`src/rtl/regs_dump_if.sv`:
```
// Handshake bundle between the register-dump reader, the register-file read port
// and the downstream word consumer.
interface regs_dump_if #(
    parameter int XLEN = 64
);
    logic            start;
    logic            abort;
    logic [4:0]      rd_addr;
    logic [XLEN-1:0] rd_data;
    logic            out_valid;
    logic            out_ready;
    logic [4:0]      out_idx;
    logic [XLEN-1:0] out_data;
    logic            busy;
    logic            freeze;
    logic            done;

    modport master (
        input  start, abort, rd_data, out_ready,
        output rd_addr, out_valid, out_idx, out_data, busy, freeze, done
    );

    modport slave (
        output start, abort, rd_data, out_ready,
        input  rd_addr, out_valid, out_idx, out_data, busy, freeze, done
    );
endinterface

```
`src/rtl/regs_dump_reader.sv`:
```
// Walks registers FIRST_REG..LAST_REG through a spare read port and streams
// {index, value} words over valid/ready, freezing the core while it runs.
module regs_dump_reader #(
    parameter int XLEN      = 64,
    parameter int FIRST_REG = 0,
    parameter int LAST_REG  = 31
) (
    input  logic           clk,
    input  logic           rst,
    regs_dump_if.master    dump
);
    localparam logic [4:0] FIRST_IDX = 5'(FIRST_REG);
    localparam logic [4:0] LAST_IDX  = 5'(LAST_REG);

    typedef enum logic [1:0] {
        ST_IDLE   = 2'd0,
        ST_READ   = 2'd1,
        ST_HOLD   = 2'd2,
        ST_FINISH = 2'd3
    } state_t;

    state_t          state_r;
    logic [4:0]      idx_r;
    logic            out_valid_r;
    logic [4:0]      out_idx_r;
    logic [XLEN-1:0] out_data_r;
    logic            busy_r;
    logic            done_r;
    logic [4:0]      rd_addr_s;

    // Read-port address decode; depends only on state and index.
    always_comb begin
        rd_addr_s = FIRST_IDX;
        case (state_r)
            ST_IDLE:                     rd_addr_s = FIRST_IDX;
            ST_READ, ST_HOLD, ST_FINISH: rd_addr_s = idx_r;
            default:                     rd_addr_s = FIRST_IDX;
        endcase
    end

    // Dump sequencer with registered outputs; abort takes priority over the handshake.
    always_ff @(posedge clk) begin
        if (rst == 1'b0) begin
            state_r     <= ST_IDLE;
            idx_r       <= FIRST_IDX;
            out_valid_r <= 1'b0;
            out_idx_r   <= 5'd0;
            out_data_r  <= '0;
            busy_r      <= 1'b0;
            done_r      <= 1'b0;
        end else begin
            case (state_r)
                ST_IDLE: begin
                    done_r <= 1'b0;
                    if (dump.start) begin
                        idx_r   <= FIRST_IDX;
                        busy_r  <= 1'b1;
                        state_r <= ST_READ;
                    end else begin
                        busy_r  <= 1'b0;
                        state_r <= ST_IDLE;
                    end
                end
                ST_READ: begin
                    if (dump.abort) begin
                        out_valid_r <= 1'b0;
                        busy_r      <= 1'b0;
                        state_r     <= ST_IDLE;
                    end else begin
                        out_data_r  <= dump.rd_data;
                        out_idx_r   <= idx_r;
                        out_valid_r <= 1'b1;
                        state_r     <= ST_HOLD;
                    end
                end
                ST_HOLD: begin
                    if (dump.abort) begin
                        out_valid_r <= 1'b0;
                        busy_r      <= 1'b0;
                        state_r     <= ST_IDLE;
                    end else if (dump.out_ready) begin
                        out_valid_r <= 1'b0;
                        // LAST_REG is terminal, so the index never wraps.
                        if (idx_r != LAST_IDX) begin
                            idx_r   <= idx_r + 5'd1;
                            state_r <= ST_READ;
                        end else begin
                            done_r  <= 1'b1;
                            state_r <= ST_FINISH;
                        end
                    end else begin
                        state_r <= ST_HOLD;
                    end
                end
                ST_FINISH: begin
                    done_r  <= 1'b0;
                    busy_r  <= 1'b0;
                    state_r <= ST_IDLE;
                end
                default: begin
                    out_valid_r <= 1'b0;
                    busy_r      <= 1'b0;
                    done_r      <= 1'b0;
                    state_r     <= ST_IDLE;
                end
            endcase
        end
    end

    assign dump.rd_addr   = rd_addr_s;
    assign dump.out_valid = out_valid_r;
    assign dump.out_idx   = out_idx_r;
    assign dump.out_data  = out_data_r;
    assign dump.busy      = busy_r;
    assign dump.freeze    = busy_r;
    assign dump.done      = done_r;
endmodule

```
`src/flat_wrapper.sv`:
```
// flat-port wrapper written by rule: the top's interface ports become plain ports
module regs_dump_reader_flat 
#(
    parameter int XLEN      = 64,
    parameter int FIRST_REG = 0,
    parameter int LAST_REG  = 31
)
  (clk, rst, dump_start, dump_abort, dump_rd_data, dump_out_ready, dump_rd_addr, dump_out_valid, dump_out_idx, dump_out_data, dump_busy, dump_freeze, dump_done);
  regs_dump_if #(.XLEN(XLEN)) dump_i ();
  input  logic clk;
  input  logic rst;
  input wire logic [$bits(dump_i.start)-1:0] dump_start;
  input wire logic [$bits(dump_i.abort)-1:0] dump_abort;
  input wire logic [$bits(dump_i.rd_data)-1:0] dump_rd_data;
  input wire logic [$bits(dump_i.out_ready)-1:0] dump_out_ready;
  output wire logic [$bits(dump_i.rd_addr)-1:0] dump_rd_addr;
  output wire logic [$bits(dump_i.out_valid)-1:0] dump_out_valid;
  output wire logic [$bits(dump_i.out_idx)-1:0] dump_out_idx;
  output wire logic [$bits(dump_i.out_data)-1:0] dump_out_data;
  output wire logic [$bits(dump_i.busy)-1:0] dump_busy;
  output wire logic [$bits(dump_i.freeze)-1:0] dump_freeze;
  output wire logic [$bits(dump_i.done)-1:0] dump_done;
  assign dump_i.start = dump_start;
  assign dump_i.abort = dump_abort;
  assign dump_i.rd_data = dump_rd_data;
  assign dump_i.out_ready = dump_out_ready;
  assign dump_rd_addr = dump_i.rd_addr;
  assign dump_out_valid = dump_i.out_valid;
  assign dump_out_idx = dump_i.out_idx;
  assign dump_out_data = dump_i.out_data;
  assign dump_busy = dump_i.busy;
  assign dump_freeze = dump_i.freeze;
  assign dump_done = dump_i.done;
  regs_dump_reader #(.XLEN(XLEN), .FIRST_REG(FIRST_REG), .LAST_REG(LAST_REG)) u_core (.clk(clk), .rst(rst), .dump(dump_i));
endmodule
```
`config.mk`:
```
export PLATFORM = ihp-sg13g2
export DESIGN_NAME = regs_dump_reader_flat
export DESIGN_NICKNAME = d
export VERILOG_FILES = /design/src/rtl/regs_dump_if.sv /design/src/rtl/regs_dump_reader.sv /design/src/flat_wrapper.sv
export SDC_FILE = /design/constraint.sdc
export NUM_CORES = 1
export LEC_CHECK = 0
export BUFFER_PORTS_ARGS = -buffer_cell sg13g2_buf_4
export CORE_UTILIZATION = 40
export CTS_CLUSTER_SIZE = 6
export DETAILED_ROUTE_END_ITERATION = 16
export PLACE_DENSITY = 0.74
export SYNTH_ARGS = -nofsm -noshare
export SYNTH_HDL_FRONTEND = slang
export SYNTH_SLANG_ARGS = --single-unit
```
`constraint.sdc`:
```
create_clock -name clk -period 1.5 [get_ports clk]
set_clock_uncertainty 0.15 [all_clocks]
set_input_delay 0.3 -clock clk [delete_from_list [all_inputs] [get_ports clk]]
set_output_delay 0.3 -clock clk [all_outputs]
set_load 0.02 [all_outputs]
```
== Word-level counts from Yosys, hierarchy flattened ==
Cells that the tools add are included.
Operators by class
  add/subtract/negate cells: 1
  bitwise logic cells: 1
  multiplexer cells: 23
  equal/unequal tests: 11
  magnitude comparators: 0
  reductions and logical operators: 11
  shifts and indexed selects: 0
  div/mod/pow operators: 0
  multipliers: 0
Operators by type and width (number)
  2-to-1 mux 5 bit: 4
  one-hot mux 5 bit (2 select lines): 2
  2-to-1 mux 1 bit: 9
  2-to-1 mux 2 bit: 4
  inequality test 2 bit, second input constant: 4
  one-hot mux 2 bit (4 select lines): 1
  nonzero test 2 bit: 3
  adder 5 x 1 -> 5 bit, second input constant: 1
  inequality test 5 bit, second input constant: 1
  AND reduction 5 bit: 1
  == test 2 bit, second input constant: 2
  inequality test 2 x 1 -> 1 bit, second input constant: 2
  one-hot mux 1 bit (2 select lines): 2
  AND reduction 2 bit: 2
  AND reduction 4 bit: 1
  OR reduction 2 bit: 2
  inequality test 3 bit, second input constant: 1
  one-hot mux 1 bit (3 select lines): 1
  OR reduction 3 bit: 1
  == test 2 x 1 -> 1 bit, second input constant: 1
  logical NOT 2 bit: 1
  inverter 1 bit: 1
Storage, ports and cells
  bits in latches: 0
  memory bits (read-only): 0
  register bits: 79
  bits of input ports: 69
  logic and storage cells: 54
  memories: 0
  RAM bits: 0

== Depth between registers and ports, before layout ==
Gate-level depths: netlist of run 1.
  depth after elaboration: 5
  depth in mapped cells: 7
  depth with buffers taken out: 4

== Worst setup path after synthesis of run 1 ==
Ideal clock, no wire load.
  path kind: register -> register
  start point: register u_core.state_r[1]
  end point: register u_core.out_data_r[0], in the netlist u_core.dump.out_data[0]
  arrival: 0.873 ns
  library setup time: 0.117 ns
  stages on the path, launching flop included: 8
  path slack: 0.360 ns
  data required time: 1.233 ns
  cell sequence: dfrbpq_1 nand2b_2 nor2_2 buf_8 buf_16 buf_16 mux2_1 and2_1
Between the ends
  cells in the longest elaborated chain, start to end: 2
Ends and longest elaborated chain
  start, declared: line regs_dump_reader.sv:22  | state_t state_r;
  start signal, assigned: line regs_dump_reader.sv:44  | state_r <= ST_IDLE;
  start signal, assigned: line regs_dump_reader.sv:58  | state_r <= ST_READ;
  start signal, assigned: line regs_dump_reader.sv:61  | state_r <= ST_IDLE;
  == test 2 x 1 -> 1 bit: line regs_dump_reader.sv:52  | case (state_r)
  AND reduction 2 bit (no line)
  end signal, assigned: line regs_dump_reader.sv:70  | out_data_r <= dump.rd_data;
  end, declared: line regs_dump_reader.sv:26  | logic [XLEN-1:0] out_data_r;
No other way between the ends.
A chain may end at the register's enable or synchronous reset.

== Final worst setup path of run 1 ==
  start point: register u_core.state_r[1]
  end point: output dump_rd_addr[0]
Between the ends
  cells in the longest elaborated chain, start to end: 3
  elaborated cells on any way between the ends: 6
  classes of those cells: eq/ne: 3; mux: 1; reduce/logical: 2
Ends and longest elaborated chain
  == test 2 bit or == test 2 x 1 -> 1 bit (tied branches): line regs_dump_reader.sv:34  | case (state_r)
  OR reduction 3 bit: line regs_dump_reader.sv:34
  one-hot mux 5 bit (2 select lines) *: line regs_dump_reader.sv:34
  end, declared: line flat_wrapper.sv:16  | output wire logic [$bits(dump_i.rd_addr)-1:0] dump_rd_addr;
Mark *: on every way between the ends. The rest lies on a longest branch, timed or not.

==> results.json, run 1 <==
{
  "cp.arrival_ns": 0.93,
  "yosysSeqAreaShare_pct": 57.8,
  "insertion_delay_ns": 0.34,
  "h-tree-depth": 4,
  "pwr_density_cell_nw_per_um2": 480,
  "violations": "fanout limit",
  "ff2ff_path_depth": 5,
  "busiest_layer": "Metal2",
  "synth-seq-cells": 79,
  "routedWlPerCell_um": 24.3,
  "std_cell_rows": 33,
  "dr.pass1.iters": 4,
  "fillers": 821,
  "reg2reg_from": "u_core.state_r[1]",
  "synth.avg_cell_area_um2": 22.1,
  "worstSetupPathType": "flip-flop to output pin",
  "use_metal3_pct": 11.2,
  "layout-drive-gt1-share_pct": 33.7,
  "hpwl_um": 11200,
  "status": "complete, but fails checks",
  "drt_iter0_drc": 94,
  "taps": 0,
  "setup_tns_ns": 0,
  "synth_flop_cell": "dfrbpq_1",
  "fp.dieW_um": 164,
  "hold_viol": 0,
  "ios": 147,
  "syn_inst": 303,
  "die-area_um2": 27000,
  "cts_tree": "done",
  "rsz0062_at_grt": "false",
  "synthTopCellsByArea": "dfrbpq_1 (58%), mux2_1 (16%), and2_1 (9.5%)",
  "fmax_mhz": 726,
  "clock-sinks": 79,
  "hp-class": "primary input to flip-flop",
  "cp_max_fo": 8,
  "p_leak_uw": 0.472,
  "synth_area_um2": 6700,
  "synth_top_area_share_pct": 57.8,
  "end_kind": "output pin",
  "routed_wl_um": 13600,
  "hold_path_startpoint": "dump_start",
  "worst_slew_pin_slew_ns": 0.209,
  "diodes": 0,
  "regArea_um2": 3870,
  "dr_wl_metal4_um": 115,
  "initial_core_util_pct": 41.6,
  "metal4_usage_pct": 0,
  "reg2reg_slack_ns": 0.23,
  "postRouteAntennaNets": 0,
  "finalMaxSlewViolations": 0,
  "dr_wl_metal3_um": 6130,
  "gp_congestion": 0.514,
  "area_growth_pct": 46.6,
  "maxCapViolCount": 0,
  "core-area_um2": 16100,
  "whs_ns": 0.0189,
  "root_buffer": "buf_4",
  "cp-start-kind": "flip-flop",
  "grt_use_total_pct": 6.96,
  "viasPerCell": 4.88,
  "num_vias": 2736,
  "remaining_drc_errors": 0,
  "critPathRequiredTime_ns": 1.05,
  "grt_pass1_vias": 3031,
  "die_h_um": 164,
  "cts_buffers": 17,
  "grt_max_degree": 17,
  "setup_viol": 0,
  "cts_setup_buffers": 0,
  "hold_path_depth": 3,
  "clkSlewWorstSetupHoldPaths_ns": 0.03,
  "fin_crit_sh_pct": 91.8,
  "drv_fanout": 1,
  "port_buffers": 146,
  "antenna_found_initial": 0,
  "max_slew_margin_pct": 91.7,
  "ys_types": 27,
  "worstSetupStartpoint": "u_core.state_r[1]",
  "multi_input_area_um2": 2500,
  "clockBufferDepth": 2,
  "yosys_warnings": 1,
  "irDropWorstVdd_uv": 5350,
  "yosys.area.top_type": "dfrbpq_1",
  "grt_pass1_wl_um": 20700,
  "fin_nets": 631,
  "holdPathEnd": "u_core.dump.busy",
  "use_metal2_pct": 17.3,
  "wl_metal2_um": 7350,
  "grt-ovfl-total": 0,
  "rr_endpoint": "u_core.dump.out_data[36]",
  "period_needed_ns": 1.38,
  "post-route-util_pct": 61.0
}
logic make-up after synthesis:
group           share of synthesized area [%]
simple gates                             16.4
flops                                    57.8
mux                                      18.9
buf+inv                                  4.93
compound gates                           1.89
other cells                             0.108
repair_timing:
action                                  CTS  global route
resized for setup                         1             1
hold buffers                              0             0
endpoints found under the setup margin    5             5
power by group:
part	switching, µW	internal, µW
clock network	541	805
logic	166	252
registers	22.7	2930
critical path, cell delays in order (launching register included):
cell and delay (ns):
dfrbpq_1 0.19, buf_2 0.12, nor2_2 0.09, nor2b_1 0.08
buf_4 0.12
state kept, by name, indices dropped and copies added, names as in the netlist:
| register | cells |
|---|---|
| u_core.state_r | 2 |
| u_core.dump.out_data | 64 |
| u_core.dump.done | 1 |
| u_core.dump.out_valid | 1 |
| u_core.dump.out_idx | 5 |
| u_core.dump.busy | 1 |
| u_core.idx_r | 5 |
layout make-up:
type | count | area share, %
clock inverter | 1 | 0.0554
multi-input combinational | 201 | 25.4
clock buffer | 17 | 3.99
timing repair buffer | 181 | 25.1
sequential | 79 | 39.4
tie | 79 | 5.84
inverter | 3 | 0.166
cells in the mapped netlist (2+ instances only):
cell / instances
a21oi_1: 5
a22oi_1: 3
and2_1: 70
and3_1: 2
buf_1: 10
buf_16: 2
buf_8: 6
dfrbpq_1: 79
inv_1: 3
mux2_1: 60
mux2_2: 9
nand2_1: 7
nand2b_1: 6
nand3_1: 8
nand4_1: 3
nor2_1: 6
nor2b_1: 8
nor3_1: 2
o21ai_1: 4
or4_1: 3
worst max-delay path by stage:
stage	endpoint	slack, ns	cells past startpoint
floorplan	u_core.dump.out_data[0]	0.36	7
global placement	u_core.dump.out_data[33]	0.19	5
detailed placement	u_core.dump.out_data[36]	0.16	5
CTS	dump_rd_addr[4]	0.04	4
global route	dump_rd_addr[0]	0.03	4
finish	dump_rd_addr[0]	0.12	4
per-layer routing:
| metal | part of all wire [%] | vias to the layer above |
|---|---|---|
| Metal3 | 45 | 27 |
| Metal1 | - | 1529 |
| Metal4 | 0.84 | 2 |
| Metal2 | 54 | 1178 |
| Metal5 | 0.081 | - |
per-stage QoR:
stage               cell area (µm²)  setup slack (ns)  total power, µW  std cells
global placement               9410             0.192             3390        542
finish                         9820             0.123             4710        561
global route                   9820            0.0256             4860        561
detailed placement             9420             0.164             3400        543
floorplan                      7270             0.360             3190        381
CTS                            9820            0.0356             4760        561
cells in the final DEF (no fill, tap or decap), drive strengths merged:
master,netlist,layout
dfrbpq,79,79
nor2b,8,8
nor4,1,1
or4,3,3
nand3,8,8
nor2,7,7
and2,70,70
nor3,2,2
buf,19,198
and3,2,2
nand3b,1,1
a21o,1,1
tiehi,1,79
mux2,69,69
a22oi,3,3
o21ai,4,4
nand4,3,3
inv,3,4
nand2b,7,7
a21oi,5,5
nand2,7,7
No activity file was read; power rests on OpenSTA's default activity.
==> run 2, diff against run 1 <==
--- a/config.mk
+++ b/config.mk
@@ -9,6 +9,7 @@
 export CORE_UTILIZATION = 40
 export CTS_CLUSTER_SIZE = 6
 export DETAILED_ROUTE_END_ITERATION = 16
+export MAX_ROUTING_LAYER = Metal4
 export PLACE_DENSITY = 0.74
 export SYNTH_ARGS = -nofsm -noshare
 export SYNTH_HDL_FRONTEND = slang
==> results.json, run 2 (synthesis results as in run 1) <==
{
  "hpwl_um": 11200,
  "cp-start-kind": "flip-flop",
  "worst_slew_pin_slew_ns": 0.210,
  "post-route-util_pct": 61.0,
  "antenna_found_initial": 0,
  "irDropWorstVdd_uv": 5340,
  "postRouteAntennaNets": 0,
  "power.net_switching_uw": 726,
  "reg2reg_slack_ns": 0.23,
  "cts_setup_buffers": 0,
  "hp-class": "primary input to flip-flop",
  "rr_endpoint": "u_core.dump.out_data[36]",
  "period_needed_ns": 1.37,
  "routedWlPerCell_um": 24.2,
  "p_total_uw": 4710,
  "grt-ovfl-total": 0,
  "end_kind": "output pin",
  "drt_iter0_drc": 89,
  "setup_viol": 0,
  "crit_chain": "buf_2 > nor2_2 > nor2_1 > buf_4",
  "comb_power_share_pct": 8.9,
  "root_buffer": "buf_4",
  "hold_path_depth": 3,
  "diodes": 0,
  "maxCapViolCount": 0,
  "cts_tree": "done",
  "intPower_uw": 3980,
  "grt_max_degree": 17,
  "layout-drive-gt1-share_pct": 33.7,
  "grt_pass1_wl_um": 20700,
  "port_buffers": 146,
  "slowest_delay_ns": 0.19,
  "initial_core_util_pct": 41.6,
  "ff2ff_path_depth": 5,
  "fp.dieW_um": 164,
  "switching_share_pct": 15.4,
  "remaining_drc_errors": 0,
  "clkSlewWorstSetupHoldPaths_ns": 0.03,
  "die_h_um": 164,
  "cp_max_fo": 8,
  "status": "complete, but fails checks",
  "dpl_cell_area_um2": 9420,
  "taps": 0,
  "pwr_density_cell_nw_per_um2": 480,
  "num_vias": 2732,
  "stdcell_count": 561,
  "design_area_um2": 9820,
  "violations": "fanout limit",
  "grt_use_total_pct": 9.68,
  "dr.pass1.iters": 4,
  "max_slew_margin_pct": 91.6,
  "worstSetupPathType": "flip-flop to output pin",
  "std_cell_rows": 33,
  "layout_commonest_cell": "buf_4",
  "reg2reg_from": "u_core.state_r[1]",
  "holdPathEnd": "u_core.dump.busy",
  "gp_congestion": 0.641,
  "clockPowerShare_pct": 28.5,
  "dp_cells": 543,
  "largest_reg_flops": 64,
  "fmax_mhz": 728,
  "setup_tns_ns": 0,
  "power_frac_seq_pct": 62.6,
  "critPathRequiredTime_ns": 1.05,
  "hold_viol": 0,
  "hold_path_startpoint": "dump_start",
  "final_cell_mix": "buf_4 (149), dfrbpq_1 (79), tiehi (79)",
  "die-area_um2": 27000,
  "h-tree-depth": 4,
  "cts_buffers": 17,
  "ios": 147,
  "p_leak_uw": 0.472,
  "holdBufCountCts": 0,
  "grt_pass1_vias": 3055,
  "clockBufferDepth": 2,
  "insertion_delay_ns": 0.33,
  "fin_crit_sh_pct": 91.5,
  "viasPerCell": 4.87,
  "fin_nets": 631,
  "routed_wl_um": 13600,
  "clock-sinks": 79,
  "area_growth_pct": 46.6,
  "crit_slowest_cell": "dfrbpq_1",
  "core-area_um2": 16100,
  "rsz0062_at_grt": "false",
  "finalMaxSlewViolations": 0,
  "cp.arrival_ns": 0.92,
  "drv_fanout": 1
}
run 2: cell counts in the layout (fill, tap and decap cells not counted):
Identical to the previous run, type by type.
run 2: worst max path at each step:
stage                            from                       end  slack (ns)  cells past startpoint
floorplan           u_core.state_r[1]   u_core.dump.out_data[0]        0.36                      7
global route        u_core.state_r[1]           dump_rd_addr[0]        0.02                      4
detailed placement         dump_abort  u_core.dump.out_data[36]        0.16                      5
finish              u_core.state_r[1]           dump_rd_addr[4]        0.13                      4
CTS                 u_core.state_r[1]           dump_rd_addr[4]        0.04                      4
global placement           dump_abort  u_core.dump.out_data[33]        0.19                      5
run 2: per-layer routing:
| layer | track usage, % | routed length (µm) | part of all wire (%) | vias up |
|---|---|---|---|---|
| Metal5 | - | 0 | 0 | - |
| Metal4 | 0 | 75 | 0.55 | 0 |
| Metal3 | 11.4 | 6170 | 45 | 23 |
| Metal2 | 17.1 | 7350 | 54 | 1181 |
| Metal1 | - | - | - | 1528 |
run 2: worst max-delay path, delay by kind of cell, from the launching register on:
family / cells / cell delay (ns)
DFF: 1 / 0.19
buffers and inverters: 2 / 0.24
and+or+nand+nor: 2 / 0.17
run 2: power groups by stage:
stage	sequential [µW]	clock [µW]	combinational (µW)
4_1_cts	2950	1390	422
5_1_grt	2950	1460	455
2_1_floorplan	3000	0	190
6_report	2950	1340	418
3_3_place_gp	2980	0	414
3_5_place_dp	2980	0	418
run 2: through the flow:
stage / hold slack, ns / setup slack (ns)
after floorplan: 0.140 / 0.360
after global placement: 0.167 / 0.192
after detailed placement: 0.164 / 0.164
after CTS: 0.0101 / 0.0356
after global routing: 0.00707 / 0.0211
final: 0.0194 / 0.127
run 2: timing repair:
| item | in CTS | in global routing |
|---|---|---|
| gates resized for setup | 1 | 1 |
| endpoints found under the setup margin | 5 | 5 |
| endpoints found under the hold margin | 0 | 0 |
run 2: layout make-up:
type	count	area, µm²
Clock inverter	1	5.44
Timing Repair Buffer	181	2470
Tie cell	79	573
Sequential cell	79	3870
Clock buffer	17	392
Inverter	3	16.3
Fill cell	821	6290
Multi-Input combinational cell	201	2500
